File: config.mk
export PLATFORM = ihp-sg13g2
export DESIGN_NAME = serial_adder_flat
export DESIGN_NICKNAME = d
export VERILOG_FILES = /design/src/rtl/serial_adder_if.sv /design/src/rtl/serial_adder.sv /design/src/flat_wrapper.sv
export SDC_FILE = /design/constraint.sdc
export NUM_CORES = 1
export LEC_CHECK = 0
export ABC_AREA = 1
export BUFFER_PORTS_ARGS = -buffer_cell sg13g2_buf_2
export CAP_MARGIN = 20
export CORE_UTILIZATION = 30
export DETAILED_ROUTE_END_ITERATION = 12
export PLACE_DENSITY = 0.48
export SETUP_SLACK_MARGIN = 0.4
export SKIP_LAST_GASP = 1
export SLEW_MARGIN = 20
export SYNTH_ARGS = -nofsm -noshare
export SYNTH_HDL_FRONTEND = slang
export SYNTH_HIERARCHICAL = 1
export SYNTH_SLANG_ARGS = --single-unit
File: constraint.sdc
create_clock -name clk -period 0.8 [get_ports clk]
set_input_delay 0.04 -clock clk [delete_from_list [all_inputs] [get_ports clk]]
set_output_delay 0.04 -clock clk [all_outputs]
set_load 0.05 [all_outputs]
File: src/rtl/serial_adder_if.sv
// Handshake and data bundle for the bit-serial adder: operand side (in_*),
// result side (out_*, sum, cout).
interface serial_adder_if #(
  parameter int WIDTH = 8
);
  logic             in_valid;
  logic             in_ready;
  logic [WIDTH-1:0] a_in;
  logic [WIDTH-1:0] b_in;
  logic             cin;
  logic             out_valid;
  logic             out_ready;
  logic [WIDTH-1:0] sum;
  logic             cout;

  // Producer/consumer environment around the adder
  modport master (
    output in_valid, a_in, b_in, cin, out_ready,
    input  in_ready, out_valid, sum, cout
  );

  // The adder itself
  modport slave (
    input  in_valid, a_in, b_in, cin, out_ready,
    output in_ready, out_valid, sum, cout
  );
endinterface

File: src/rtl/serial_adder.sv
// Bit-serial WIDTH-bit adder: one full_adder cell plus a carry flip-flop,
// fed one operand bit per cycle LSB first, with valid/ready on both sides.

module full_adder (
  input  logic a,
  input  logic b,
  input  logic ci,
  output logic s,
  output logic co
);
  assign s  = a ^ b ^ ci;
  assign co = (a & b) | (ci & (a ^ b));
endmodule

module serial_adder #(
  parameter int WIDTH = 8
) (
  input logic           clk,
  input logic           rst,
  serial_adder_if.slave bus
);
  // Counter must hold WIDTH-1, and stays at least 1 bit wide for WIDTH=1
  localparam int CNT_W = $clog2(WIDTH + 1);
  localparam logic [CNT_W-1:0] LAST = CNT_W'(WIDTH - 1);

  typedef enum logic [1:0] {
    IDLE,
    RUN,
    DONE
  } state_t;

  state_t           state;
  state_t           state_next;
  logic [WIDTH-1:0] a_reg;
  logic [WIDTH-1:0] b_reg;
  logic [WIDTH-1:0] s_reg;
  logic [WIDTH-1:0] s_shift;
  logic             carry;
  logic [CNT_W-1:0] cnt;
  logic             fa_sum;
  logic             fa_cout;
  logic             in_ready;
  logic             out_valid;

  // The only arithmetic in the block: one bit position per cycle
  full_adder u_fa (
    .a  (a_reg[0]),
    .b  (b_reg[0]),
    .ci (carry),
    .s  (fa_sum),
    .co (fa_cout)
  );

  // New sum bit enters at the MSB so after WIDTH shifts bit 0 lands at S[0]
  if (WIDTH == 1) begin : g_one_bit
    assign s_shift = fa_sum;
  end else begin : g_multi_bit
    assign s_shift = {fa_sum, s_reg[WIDTH-1:1]};
  end

  // State register
  always_ff @(posedge clk) begin
    if (rst) state <= IDLE;
    else     state <= state_next;
  end

  // Next-state: accept in IDLE, run WIDTH bit cycles, hold result until taken
  always_comb begin
    state_next = state;
    case (state)
      IDLE:    if (bus.in_valid)  state_next = RUN;
      RUN:     if (cnt == LAST)   state_next = DONE;
      DONE:    if (bus.out_ready) state_next = IDLE;
      default: state_next = IDLE;
    endcase
  end

  // Handshake outputs decode purely from the registered state
  always_comb begin
    in_ready  = 1'b0;
    out_valid = 1'b0;
    case (state)
      IDLE:    in_ready  = 1'b1;
      DONE:    out_valid = 1'b1;
      default: ;
    endcase
  end

  // Datapath: load operands on accept, shift one bit per RUN cycle, hold otherwise
  always_ff @(posedge clk) begin
    if (rst) begin
      a_reg <= '0;
      b_reg <= '0;
      s_reg <= '0;
      carry <= 1'b0;
      cnt   <= '0;
    end else begin
      case (state)
        IDLE: begin
          if (bus.in_valid) begin
            a_reg <= bus.a_in;
            b_reg <= bus.b_in;
            carry <= bus.cin;
            s_reg <= '0;
            cnt   <= '0;
          end
        end
        RUN: begin
          s_reg <= s_shift;
          a_reg <= a_reg >> 1;
          b_reg <= b_reg >> 1;
          carry <= fa_cout;
          cnt   <= cnt + CNT_W'(1);
        end
        default: ;
      endcase
    end
  end

  assign bus.in_ready  = in_ready;
  assign bus.out_valid = out_valid;
  assign bus.sum       = s_reg;
  assign bus.cout      = carry;
endmodule

File: src/flat_wrapper.sv
// flat-port wrapper written by rule: the top's interface ports become plain ports
module serial_adder_flat 
#(
  parameter int WIDTH = 8
)
  (clk, rst, bus_in_valid, bus_a_in, bus_b_in, bus_cin, bus_out_ready, bus_in_ready, bus_out_valid, bus_sum, bus_cout);
  serial_adder_if #(.WIDTH(WIDTH)) bus_i ();
  input logic clk;
  input logic rst;
  input wire logic [$bits(bus_i.in_valid)-1:0] bus_in_valid;
  input wire logic [$bits(bus_i.a_in)-1:0] bus_a_in;
  input wire logic [$bits(bus_i.b_in)-1:0] bus_b_in;
  input wire logic [$bits(bus_i.cin)-1:0] bus_cin;
  input wire logic [$bits(bus_i.out_ready)-1:0] bus_out_ready;
  output wire logic [$bits(bus_i.in_ready)-1:0] bus_in_ready;
  output wire logic [$bits(bus_i.out_valid)-1:0] bus_out_valid;
  output wire logic [$bits(bus_i.sum)-1:0] bus_sum;
  output wire logic [$bits(bus_i.cout)-1:0] bus_cout;
  assign bus_i.in_valid = bus_in_valid;
  assign bus_i.a_in = bus_a_in;
  assign bus_i.b_in = bus_b_in;
  assign bus_i.cin = bus_cin;
  assign bus_i.out_ready = bus_out_ready;
  assign bus_in_ready = bus_i.in_ready;
  assign bus_out_valid = bus_i.out_valid;
  assign bus_sum = bus_i.sum;
  assign bus_cout = bus_i.cout;
  serial_adder #(.WIDTH(WIDTH)) u_core (.clk(clk), .rst(rst), .bus(bus_i));
endmodule
# After elaboration in Yosys (flattened, before gate mapping)
# Index checks and enable logic that the tools add are counted.
# classes
div	0
n_lt_le_gt_ge	0
n_reduce_logical	4
n_bitwise	5
shifts	0
n_addsub	1
n_mux	16
n_mul	0
n_eq_ne	6
# ops
operator	count
8-bit one-hot mux with 2 select lines	3
8-bit 2-to-1 mux	3
4-bit one-hot mux with 2 select lines	1
2-bit 2-to-1 mux	3
2-bit one-hot mux with 3 select lines	1
4-bit by 1-bit adder with 4-bit output, second input constant	1
4-bit by 3-bit == test with 1-bit output, second input constant	1
4-bit 2-to-1 mux	1
2-bit inequality test, second input constant	2
1-bit 2-to-1 mux	3
3-bit AND reduction	1
1-bit AND	2
2-bit by 1-bit == test with 1-bit output, second input constant	1
2-bit == test, second input constant	1
2-bit zero test	1
2-bit by 1-bit inequality test with 1-bit output, second input constant	1
1-bit one-hot mux with 2 select lines	1
2-bit AND reduction	1
2-bit nonzero test	1
1-bit bitwise XOR	2
1-bit bitwise OR	1
# word_totals
out_inout_bits	11
word_cells	38
reg_bits	31
mem_bits_ro	0
latchBits	0
mem_count	0
ram_bits	0
input_bits	21

# Depth between registers and ports, before layout
# Gate-level depths: netlist of run 1.
# logic_depth
depth_word	4
mapped_depth	6
ltp_nobuf	6

# Cells and area by module
# Netlist of run 1, hierarchy kept.
# by_module_without_submodules
mod	seq_area_each_um2	cells_each	instances	area_per_inst_um2
serial_adder	1518.7	157	1	2841.0
full_adder	0.0	11	1	88.9

# Least setup slack after synthesis of run 1
# No wires, ideal clock.
# synth_timing
path_kind	register to register
from	register u_core.state[0]
to	register u_core.a_reg[7]
setup_time_ns	0.126
n_path_buf	0
period_less_slack_ns	0.974
arrival_ns	0.847
slack_ns	-0.174
t_required_ns	0.674
stages_incl_launch_ff	4
cell_sequence	dfrbpq_1 -> nor2_1 -> nand3_1 -> a21oi_1
# synth_between
elab_chain_len	3
elab_cells_between_ends	6
classes_between	eq/ne (2); mux (1); reduce/logical (3)
# synth_rtl
element	line_no	rtl
start, declared	serial_adder.sv:32	state_t state;
start signal, assigned	serial_adder.sv:64	else state <= state_next;
2-bit by 1-bit == test with 1-bit output / 2-bit zero test (equally long branches)	serial_adder.sv:98	case (state)
2-bit nonzero test (no source line) / 2-bit inequality test (equally long branches)	n/a	
2-bit AND reduction (no source line)	n/a	
end signal, assigned	serial_adder.sv:101	a_reg <= bus.a_in;
end signal, assigned	serial_adder.sv:110	a_reg <= a_reg >> 1;
end, declared	serial_adder.sv:34	logic [WIDTH-1:0] a_reg;
# Parallel ways exist; a longest one is shown, timed or not.
# A chain may end at the register's enable or synchronous reset.

# Worst setup path in the final report of run 1
# layout_timing
from	register u_core.state[0]
to	register u_core.cnt[3]
# layout_between
elab_chain_len	3
elab_cells_between_ends	6
classes_between	eq/ne (2); mux (1); reduce/logical (3)
# layout_rtl
element	line_no	rtl
2-bit by 1-bit == test with 1-bit output / 2-bit zero test (equally long branches)	serial_adder.sv:98	
2-bit nonzero test (no source line) / 2-bit inequality test (equally long branches)	n/a	
2-bit AND reduction (no source line)	n/a	
end signal, assigned	serial_adder.sv:113	cnt <= cnt + CNT_W'(1);
end, declared	serial_adder.sv:39	logic [CNT_W-1:0] cnt;
# Parallel ways exist; a longest one is shown, timed or not.

==> flow_metrics.py, run 1 <==
metrics = {
    "timing": {
        "rsz0062_at_grt": "true",
        "min_period_ps": 808,
        "slew_viol_final": 0,
        "max_clock_freq_ghz": 1.24,
        "max_slew_margin_pct": 94.0,
        "worst_pin_slew_ps": 150,
        "finalHoldViolations": 3,
        "timing.setup.tns_ps": -10.4,
        "finalClockSkew_ps": 5.33,
        "drv_fanout": 0,
        "worst_slack_ps": -7.66,
        "setup_violations": 2,
        "finalCritPeriodShare_pct": 101,
        "hold_ws_ps": -28.0,
    },
    "layout": {
        "fin_cells": 277,
        "synthToLayoutAreaGrowth_pct": 46.6,
        "register_area_um2": 1540,
        "post-route-util_pct": 46.2,
        "nNetsFinal": 294,
        "drive_above_1_share_pct": 44.4,
        "fillCellCount": 569,
        "postLayoutCellArea_um2": 4290,
        "antennaDiodeCount": 0,
        "multiInputGateArea_um2": 1260,
    },
    "drt": {
        "antenna_left": 0,
        "highest_layer": "Metal4",
        "drt_pass1_iterations": 4,
        "dr_wl_metal3_um": 2400,
        "drt-metal2-wl_um": 2880,
        "viasPerCell": 4.92,
        "wl_metal4_um": 9,
        "drc": 0,
        "routed_wl_um": 5280,
        "first_iter_violations": 55,
        "wl_per_cell_um": 19.1,
        "num_vias": 1363,
    },
    "yosys": {
        "synth_top_area_cell": "dfrbpq_1",
        "synth_compound_area_share_pct": 25.6,
        "yosys-top-cells-area": "dfrbpq_1, a21oi_2, o21ai_1",
        "yosys.cell_count.top_type": "dfrbpq_1",
        "synth_area_um2": 2930,
        "ys_seq_area_share_pct": 51.8,
        "synth.distinct_cells": 22,
        "syn_inst": 168,
        "synth_ff_type": "dfrbpq_1",
        "synth_top_area_share_pct": 51.8,
        "yosys_warnings": 5,
        "synth_comb_area_leader": "compound AO/OA/AOI/OAI gates",
        "synth_mux_area_share_pct": 0,
        "ys_top_cells_by_count": "dfrbpq_1, a21oi_2, o21ai_1, nor2_1, nand2_1",
        "yosys.area_share.simple_pct": 14.8,
        "syn_avg_cell_area_um2": 17.4,
        "ys_ff_latch": 31,
        "synth_xor_area_share_pct": 0.495,
    },
    "setup_path": {
        "cp.required_ps": 900,
        "crit_path_end_kind": "flop",
        "arrival_ps": 910,
        "cp_max_fo": 8,
        "crit_type": "reg -> reg",
        "startpoint_type": "flop",
    },
    "floorplan": {
        "initial_core_util_pct": 31.5,
        "die_y_um": 134,
        "dieWidth_um": 134,
        "ios": 32,
        "rows": 25,
        "well_tap_count": 0,
        "core_um2": 9300,
        "die_area_um2": 17900,
    },
    "worst_hold_path": {
        "hp-class": "in -> reg",
    },
    "global_route": {
        "grt_overflow": 0,
        "grtUsageTotal_pct": 4.42,
        "antenna_found_initial": 0,
        "grt_max_degree": 9,
        "grt_pass1_vias": 1461,
        "grt_pass1_wl_um": 8620,
    },
    "clock_tree": {
        "clkTransAtPathRegs_ps": 40,
        "cts.htree.levels": 3,
        "cts_made_buffers": 9,
        "cts_tree": "done",
        "clkSinkCount": 31,
        "clockRootBuffer": "buf_4",
        "clk_path_buf_depth": 2,
        "clk_latency_ps": 220,
    },
    "run_status": {
        "violations": "hold timing, setup timing",
        "status": "complete, but fails checks",
    },
    "power_and_ir_drop": {
        "power_mw": 3.67,
        "leakagePower_nw": 343,
        "p_per_area_nw_per_um2": 853,
        "max-vdd-ir-drop_uv": 7610,
    },
    "place": {
        "port_buffers": 31,
        "hpwlAfterDp_um": 3960,
        "place_area_um2": 3590,
        "place_ws_ps": -48.2,
        "gp_congestion": 0.501,
        "dp.cells": 241,
    },
    "job": {
        "drv_cap": 0,
    },
}
-- power by group --
part / switching [mW] / internal, mW / total (mW)
clock network: 0.387 / 0.484 / 0.872
registers: 0.0428 / 2.20 / 2.25
logic: 0.259 / 0.288 / 0.547
-- cell usage in the layout (no fill, tap or decap), types with 4 or more instances in the layout --
cell type / count
a21oi_1: 9
a21oi_2: 29
a22oi_1: 8
buf_1: 28
buf_16: 4
buf_2: 29
buf_4: 9
buf_8: 18
dfrbpq_1: 21
dfrbpq_2: 10
inv_1: 8
nand2_1: 11
nand3_1: 4
nor2_1: 11
nor2_2: 4
nor2b_2: 14
o21ai_1: 19
tiehi: 31
-- per-layer routing --
metal   up-vias  global-route usage [%]
Metal1      783                       -
Metal2      576                    10.5
Metal3        4                    7.47
Metal4        0                       0
Metal5        -                       0
-- cell families after synthesis --
group           count (synthesis)
flops                          31
compound gates                 65
simple gates                   50
buf+inv                        20
other cells                     1
xor+xnor                        1
-- critical path: stages (launching register included) --
cell      delay [ps]
dfrbpq_2         210
inv_4             30
nor2_2            70
buf_8            110
buf_8             80
inv_4             20
nor2_2            50
nand2b_2          60
a21oi_2           70
-- worst paths after layout --
path | start | endpoint | slack [ps] | depth (start not counted)
min reg2reg | u_core/cnt[2]$_SDFFE_PP0P_ | u_core/cnt[2]$_SDFFE_PP0P_ | 300 | 2
max reg2reg | u_core/state[0]$_SDFFE_PP0P_ | u_core/cnt[3]$_SDFFE_PP0P_ | -8 | 8
max | u_core/state[0]$_SDFFE_PP0P_ | u_core/cnt[3]$_SDFFE_PP0P_ | -8 | 8
min | rst | u_core/cnt[3]$_SDFFE_PP0P_ | -30 | 2
-- timing repair --
item / 4_1_cts / 5_1_grt
hold endpoints to repair: 4 / 4
resized for setup: 49 / 6
pin swaps: 9 / 6
setup endpoints to repair: 42 / 42
setup buffers: 17 / 4
-- layout make-up --
type | instances | area share (%)
multi-input combinational | 116 | 29.3
timing repair buffer | 74 | 24.1
inverter | 10 | 1.56
tie | 31 | 5.24
sequential | 31 | 35.8
clock inverter | 1 | 0.127
clock buffer | 14 | 3.89
Power figures use the tool's default switching activity.
==> inputs of run 2 (changes only) <==
Settings changed: PLACE_DENSITY 0.48 to 0.46.
Clock period 0.8 ns to 0.9 ns, I/O delays scaled along.
==> run 2 against run 1 <==
  * The run now ends clean
  * Via count down 1.5%
  * Final cell count rose by 1.4%
  * Register-to-register slack improved by 70 ps
  * Sequential share of layout area down 0.35 points
  * Critical endpoint is now u_core/b_reg[7]$_SDFFE_PP0P_
  * Largest power group unchanged
  * Highest routed layer unchanged
==> flow_metrics.py, run 2 (synthesis results as in run 1) <==
metrics = {
    "place": {
        "gp_congestion": 0.504,
        "port_buffers": 31,
        "hpwlAfterDp_um": 3800,
        "place_area_um2": 3590,
    },
    "setup_path": {
        "cp.required_ps": 990,
        "r2r_slack_ps": 70,
        "crit_path_end_kind": "flop",
        "crit_top_cell": "buf_2",
        "r2r_cells": 6,
        "crit_type": "reg -> reg",
        "cp_max_fo": 3,
        "r2r_start": "u_core/state[0]$_SDFFE_PP0P_",
        "arrival_ps": 930,
        "startpoint_type": "flop",
        "slowest_delay_ps": 200,
        "worst_path_max_delay_cell": "dfrbpq_2",
        "cp_cell_sequence": "buf_2 > buf_8 > nor2_2 > buf_2 > nand3_1 > a21oi_1",
        "r2r_end": "u_core/b_reg[7]$_SDFFE_PP0P_",
    },
    "worst_hold_path": {
        "holdCritStartpoint": "bus_b_in[7]",
        "hp-class": "in -> reg",
        "worstHoldPathCells": 3,
        "hold-path-endpoint": "u_core/b_reg[7]$_SDFFE_PP0P_",
    },
    "power_and_ir_drop": {
        "power_frac_clock_pct": 24.2,
        "power.share.switching_pct": 18.8,
        "power_mw": 3.27,
        "p_switching_uw": 614,
        "p_per_area_nw_per_um2": 753,
        "leakagePower_nw": 337,
        "p_int_mw": 2.65,
        "p_comb_share_pct": 14.7,
        "seq_power_share_pct": 61.1,
        "max-vdd-ir-drop_uv": 5130,
    },
    "layout": {
        "fillCellCount": 589,
        "antennaDiodeCount": 0,
        "synthToLayoutAreaGrowth_pct": 48.2,
        "postLayoutCellArea_um2": 4340,
        "nNetsFinal": 297,
        "drive_above_1_share_pct": 48.0,
        "register_area_um2": 1540,
        "multiInputGateArea_um2": 1290,
        "final_cell_mix": "a21oi_2, tiehi, buf_1",
    },
    "job": {
        "drv_cap": 0,
    },
    "floorplan": {
        "initial_core_util_pct": 31.5,
        "dieWidth_um": 134,
        "core_um2": 9300,
        "die_y_um": 134,
        "die_area_um2": 17900,
        "well_tap_count": 0,
        "rows": 25,
        "ios": 32,
    },
    "timing": {
        "finalCritPeriodShare_pct": 92.7,
        "timing.setup.tns_ps": 0,
        "max_slew_margin_pct": 92.8,
        "hold_ws_ps": 10.4,
        "max_clock_freq_ghz": 1.20,
        "finalClockSkew_ps": 6.72,
        "rsz0062_at_grt": "true",
        "worst_pin_slew_ps": 181,
        "drv_fanout": 0,
        "finalHoldViolations": 0,
        "setup_violations": 0,
        "min_period_ps": 835,
        "slew_viol_final": 0,
    },
    "clock_tree": {
        "clkSinkCount": 31,
        "clk_path_buf_depth": 2,
        "cts.htree.levels": 3,
        "cts_made_buffers": 9,
        "clockRootBuffer": "buf_4",
        "cts_tree": "done",
        "ctsHoldBuffers": 1,
        "clkTransAtPathRegs_ps": 40,
        "clk_latency_ps": 220,
    },
    "drt": {
        "num_vias": 1343,
        "drt_pass1_iterations": 4,
        "viasPerCell": 4.78,
        "drc": 0,
        "wl_per_cell_um": 18.4,
        "routed_wl_um": 5180,
        "first_iter_violations": 44,
        "antenna_left": 0,
    },
    "global_route": {
        "grtUsageTotal_pct": 4.35,
        "grt_pass1_vias": 1419,
        "grt_pass1_wl_um": 8430,
        "grt_overflow": 0,
        "grt_max_degree": 9,
        "antenna_found_initial": 0,
    },
    "run_status": {
        "status": "complete, no violations",
    },
}
-- run 2: changes by cell type in the layout (fill, tap and decap cells not counted), moves of 2 or more --
| cell | before | now |
|---|---|---|
| a21oi_1 | 9 | 7 |
| a21oi_2 | 29 | 31 |
| buf_16 | 4 | 2 |
| buf_4 | 9 | 12 |
| buf_8 | 18 | 20 |
| inv_2 | 1 | 3 |
| nand2_1 | 11 | 6 |
| nand2_2 | 2 | 7 |
| nor2_1 | 11 | 9 |
| nor2_2 | 4 | 6 |
-- run 2: area by class of cell --
cell class | count | area share, %
clock buffer | 15 | 4.01
clock inverter | 1 | 0.125
sequential | 31 | 35.4
timing repair buffer | 77 | 24.0
tie | 31 | 5.18
inverter | 10 | 1.50
multi-input combinational | 116 | 29.7
-- run 2: worst max-delay path: cells and delay by family, from the launching register on --
kind | cells | cell delay, ps
buf+inv | 3 | 270
flops | 1 | 200
simple gates | 2 | 170
compound gates | 1 | 70
-- run 2: worst max-delay path by stage --
stage	from	to	slack [ps]	depth (start not counted)
floorplan	u_core/state[0]$_SDFFE_PP0P_	u_core/a_reg[1]$_SDFFE_PP0P_	90	6
global placement	u_core/state[0]$_SDFFE_PP0P_	u_core/bus.sum[4]$_SDFFE_PP0P_	50	6
detailed placement	u_core/state[0]$_SDFFE_PP0P_	u_core/bus.sum[1]$_SDFFE_PP0P_	40	4
CTS	u_core/state[0]$_SDFFE_PP0P_	u_core/a_reg[0]$_SDFFE_PP0P_	70	7
global route	u_core/state[0]$_SDFFE_PP0P_	u_core/b_reg[7]$_SDFFE_PP0P_	20	6
finish	u_core/state[0]$_SDFFE_PP0P_	u_core/b_reg[7]$_SDFFE_PP0P_	70	6
-- run 2: per-layer routing --
layer / vias up / global-route usage, % / routed length [um]
Metal5: - / 0 / 0
Metal4: 0 / 0 / 15
Metal3: 6 / 7.39 / 2240
Metal2: 548 / 10.3 / 2920
Metal1: 789 / - / -
-- run 2: power by group through the flow --
stage / Sequential [mW] / Combinational (mW) / Clock, mW
3_5_place_dp: 2.01 / 0.375 / 0
2_1_floorplan: 2.02 / 0.256 / 0
6_report: 2.00 / 0.479 / 0.791
5_1_grt: 2.00 / 0.524 / 0.893
4_1_cts: 2.00 / 0.445 / 0.818
3_3_place_gp: 2.01 / 0.373 / 0
-- run 2: stage by stage --
stage / util [%] / cells / setup WS (ps)
after global routing: 46.7 / 281 / 19.1
after CTS: 45.1 / 275 / 66.2
after floorplan: - / 198 / 87.6
after global placement: 38.6 / 241 / 47.1
after detailed placement: 38.6 / 241 / 36.5
final: 46.7 / 281 / 65.4
-- run 2: timing repair --
item | in CTS | in global routing
pin swaps | 13 | 12
setup endpoints to repair | 42 | 42
hold endpoints to repair | 1 | 2
setup buffers | 17 | 6
resized for setup | 42 | 22
==> inputs of run 3 (changes only) <==
Settings changed: CORE_MARGIN from default to 22.
Clock period 0.9 ns to 1 ns, I/O delays scaled along.
==> run 3 against run 2 <==
  * Sequential power decreased by 10%
  * Highest routed layer unchanged
  * Critical path depth increased by 1
  * Count of clock-buffer cells in the layout unchanged
  * Critical endpoint is now u_core/a_reg[1]$_SDFFE_PP0P_
  * Clock power decreased by 7.1%
  * Non-clock buffer count decreased by 2
  * Fmax increased by 0.59%
  * Combinational power decreased by 13%
  * Critical path type unchanged
==> flow_metrics.py, run 3 (synthesis results as in run 1) <==
metrics = {
    "clock_tree": {
        "cts.htree.levels": 3,
        "clk_path_buf_depth": 2,
        "cts_tree": "done",
        "clk_latency_ps": 230,
        "clockRootBuffer": "buf_4",
        "ctsHoldBuffers": 0,
        "clkTransAtPathRegs_ps": 40,
        "cts_made_buffers": 9,
        "clkSinkCount": 31,
    },
    "setup_path": {
        "crit_type": "reg -> reg",
        "r2r_end": "u_core/a_reg[1]$_SDFFE_PP0P_",
        "startpoint_type": "flop",
        "arrival_ps": 930,
        "r2r_cells": 7,
        "crit_path_end_kind": "flop",
        "r2r_slack_ps": 170,
        "cp.required_ps": 1100,
        "cp-endpoint": "u_core/a_reg[1]$_SDFFE_PP0P_",
        "crit_path_start": "u_core/state[0]$_SDFFE_PP0P_",
        "r2r_start": "u_core/state[0]$_SDFFE_PP0P_",
        "cp_max_fo": 8,
    },
    "floorplan": {
        "die_y_um": 143,
        "initial_core_util_pct": 31.5,
        "core_um2": 9300,
        "rows": 25,
        "die_area_um2": 20400,
        "ios": 32,
        "well_tap_count": 0,
        "dieWidth_um": 143,
    },
    "layout": {
        "fillCellCount": 563,
        "drive_above_1_share_pct": 46.6,
        "synthToLayoutAreaGrowth_pct": 45.4,
        "final_cell_mix": "buf_1, a21oi_2, tiehi",
        "nNetsFinal": 295,
        "fin_cells": 279,
        "post-route-util_pct": 45.8,
        "antennaDiodeCount": 0,
    },
    "timing": {
        "min_period_ps": 830,
        "worst_pin_slew_ps": 204,
        "slew_viol_final": 0,
        "rsz0062_at_grt": "true",
        "finalHoldViolations": 0,
        "timing.setup.tns_ps": 0,
        "drv_fanout": 0,
        "setup_violations": 0,
        "finalClockSkew_ps": 5.52,
        "finalCritPeriodShare_pct": 83.0,
        "max_clock_freq_ghz": 1.21,
        "max_slew_margin_pct": 91.9,
    },
    "drt": {
        "antenna_left": 0,
        "viasPerCell": 4.81,
        "drt_pass1_iterations": 3,
        "first_iter_violations": 31,
        "drc": 0,
        "routed_wl_um": 5570,
        "num_vias": 1343,
        "wl_per_cell_um": 20.0,
    },
    "power_and_ir_drop": {
        "power.share.switching_pct": 19.6,
        "max-vdd-ir-drop_uv": 3200,
        "p_int_mw": 2.37,
        "seq_power_share_pct": 61.0,
        "power_frac_clock_pct": 24.9,
        "p_comb_share_pct": 14.1,
        "p_per_area_nw_per_um2": 692,
        "p_switching_uw": 577,
        "power_mw": 2.95,
        "leakagePower_nw": 346,
    },
    "job": {
        "drv_cap": 0,
    },
    "global_route": {
        "grt_pass1_wl_um": 8730,
        "antenna_found_initial": 0,
        "grtUsageTotal_pct": 3.98,
        "grt_pass1_vias": 1440,
        "grt_max_degree": 9,
        "grt_overflow": 0,
    },
    "place": {
        "gp_congestion": 0.502,
        "hpwlAfterDp_um": 4100,
        "port_buffers": 31,
        "dp.cells": 239,
    },
    "run_status": {
        "status": "complete, no violations",
    },
    "worst_hold_path": {
        "hp-class": "in -> reg",
    },
}
==> run 3: changes by cell type in the layout (fill, tap and decap cells not counted), moves of 2 or more <==
cell	change
nor2b_1	-3
dfrbpq_2	-2
dfrbpq_1	+2
inv_2	-2
inv_1	+2
nor2b_2	+3
buf_1	+3
==> run 3: worst min-delay path by stage <==
stage                     slack (ps)                      endpoint          start  depth (start not counted)
final                             30  u_core/b_reg[7]$_SDFFE_PP0P_    bus_b_in[7]                          3
after global routing               9  u_core/state[1]$_SDFFE_PP0P_  bus_out_ready                          3
after CTS                         20  u_core/state[1]$_SDFFE_PP0P_  bus_out_ready                          3
after detailed placement         250  u_core/state[1]$_SDFFE_PP0P_  bus_out_ready                          3
after global placement           250  u_core/b_reg[7]$_SDFFE_PP0P_    bus_b_in[7]                          3
after floorplan                  100  u_core/state[0]$_SDFFE_PP0P_            rst                          1
==> run 3: area by class of cell <==
class | count | area, um2 | share of cell area [%]
Clock buffer | 15 | 174 | 4.09
Clock inverter | 1 | 5.44 | 0.128
Inverter | 10 | 61.7 | 1.45
Multi-Input combinational cell | 116 | 1300 | 30.6
Sequential cell | 31 | 1530 | 36.0
Tie cell | 31 | 225 | 5.28
Timing Repair Buffer | 75 | 956 | 22.4
==> run 3: worst max-delay path, stage by stage, from the launching register on <==
cell	delay [ps]
dfrbpq_2	210
inv_4	30
nor2_2	100
buf_8	120
buf_8	90
nor2b_2	30
a21oi_2	70
a21oi_2	60
==> run 3: power groups by stage <==
stage / clock, mW / sequential [mW] / combinational (mW)
after detailed placement: 0 / 1.81 / 0.317
after CTS: 0.757 / 1.80 / 0.391
final: 0.735 / 1.80 / 0.417
after global placement: 0 / 1.81 / 0.317
after floorplan: 0 / 1.82 / 0.230
after global routing: 0.814 / 1.80 / 0.459
==> run 3: routing by layer <==
metal	up-vias	wire length [um]	global-route usage, %
Metal1	785	-	-
Metal2	556	3260	9.65
Metal3	2	2310	6.64
Metal4	0	4	0
Metal5	-	0	0
==> run 3: metrics by stage <==
step / cell area (um2) / setup WS, ps / hold slack [ps]
6_report: 4260 / 170 / 28.3
5_1_grt: 4260 / 115 / 8.57
4_1_cts: 4090 / 172 / 16.5
3_5_place_dp: 3510 / 85.6 / 254
3_3_place_gp: 3510 / 99.7 / 245
2_1_floorplan: 3190 / 188 / 103
==> run 3: what timing repair did <==
action,CTS,global route
resized for setup,53,15
endpoints found under the setup margin,42,42
setup buffers,11,13
pin swaps,8,3
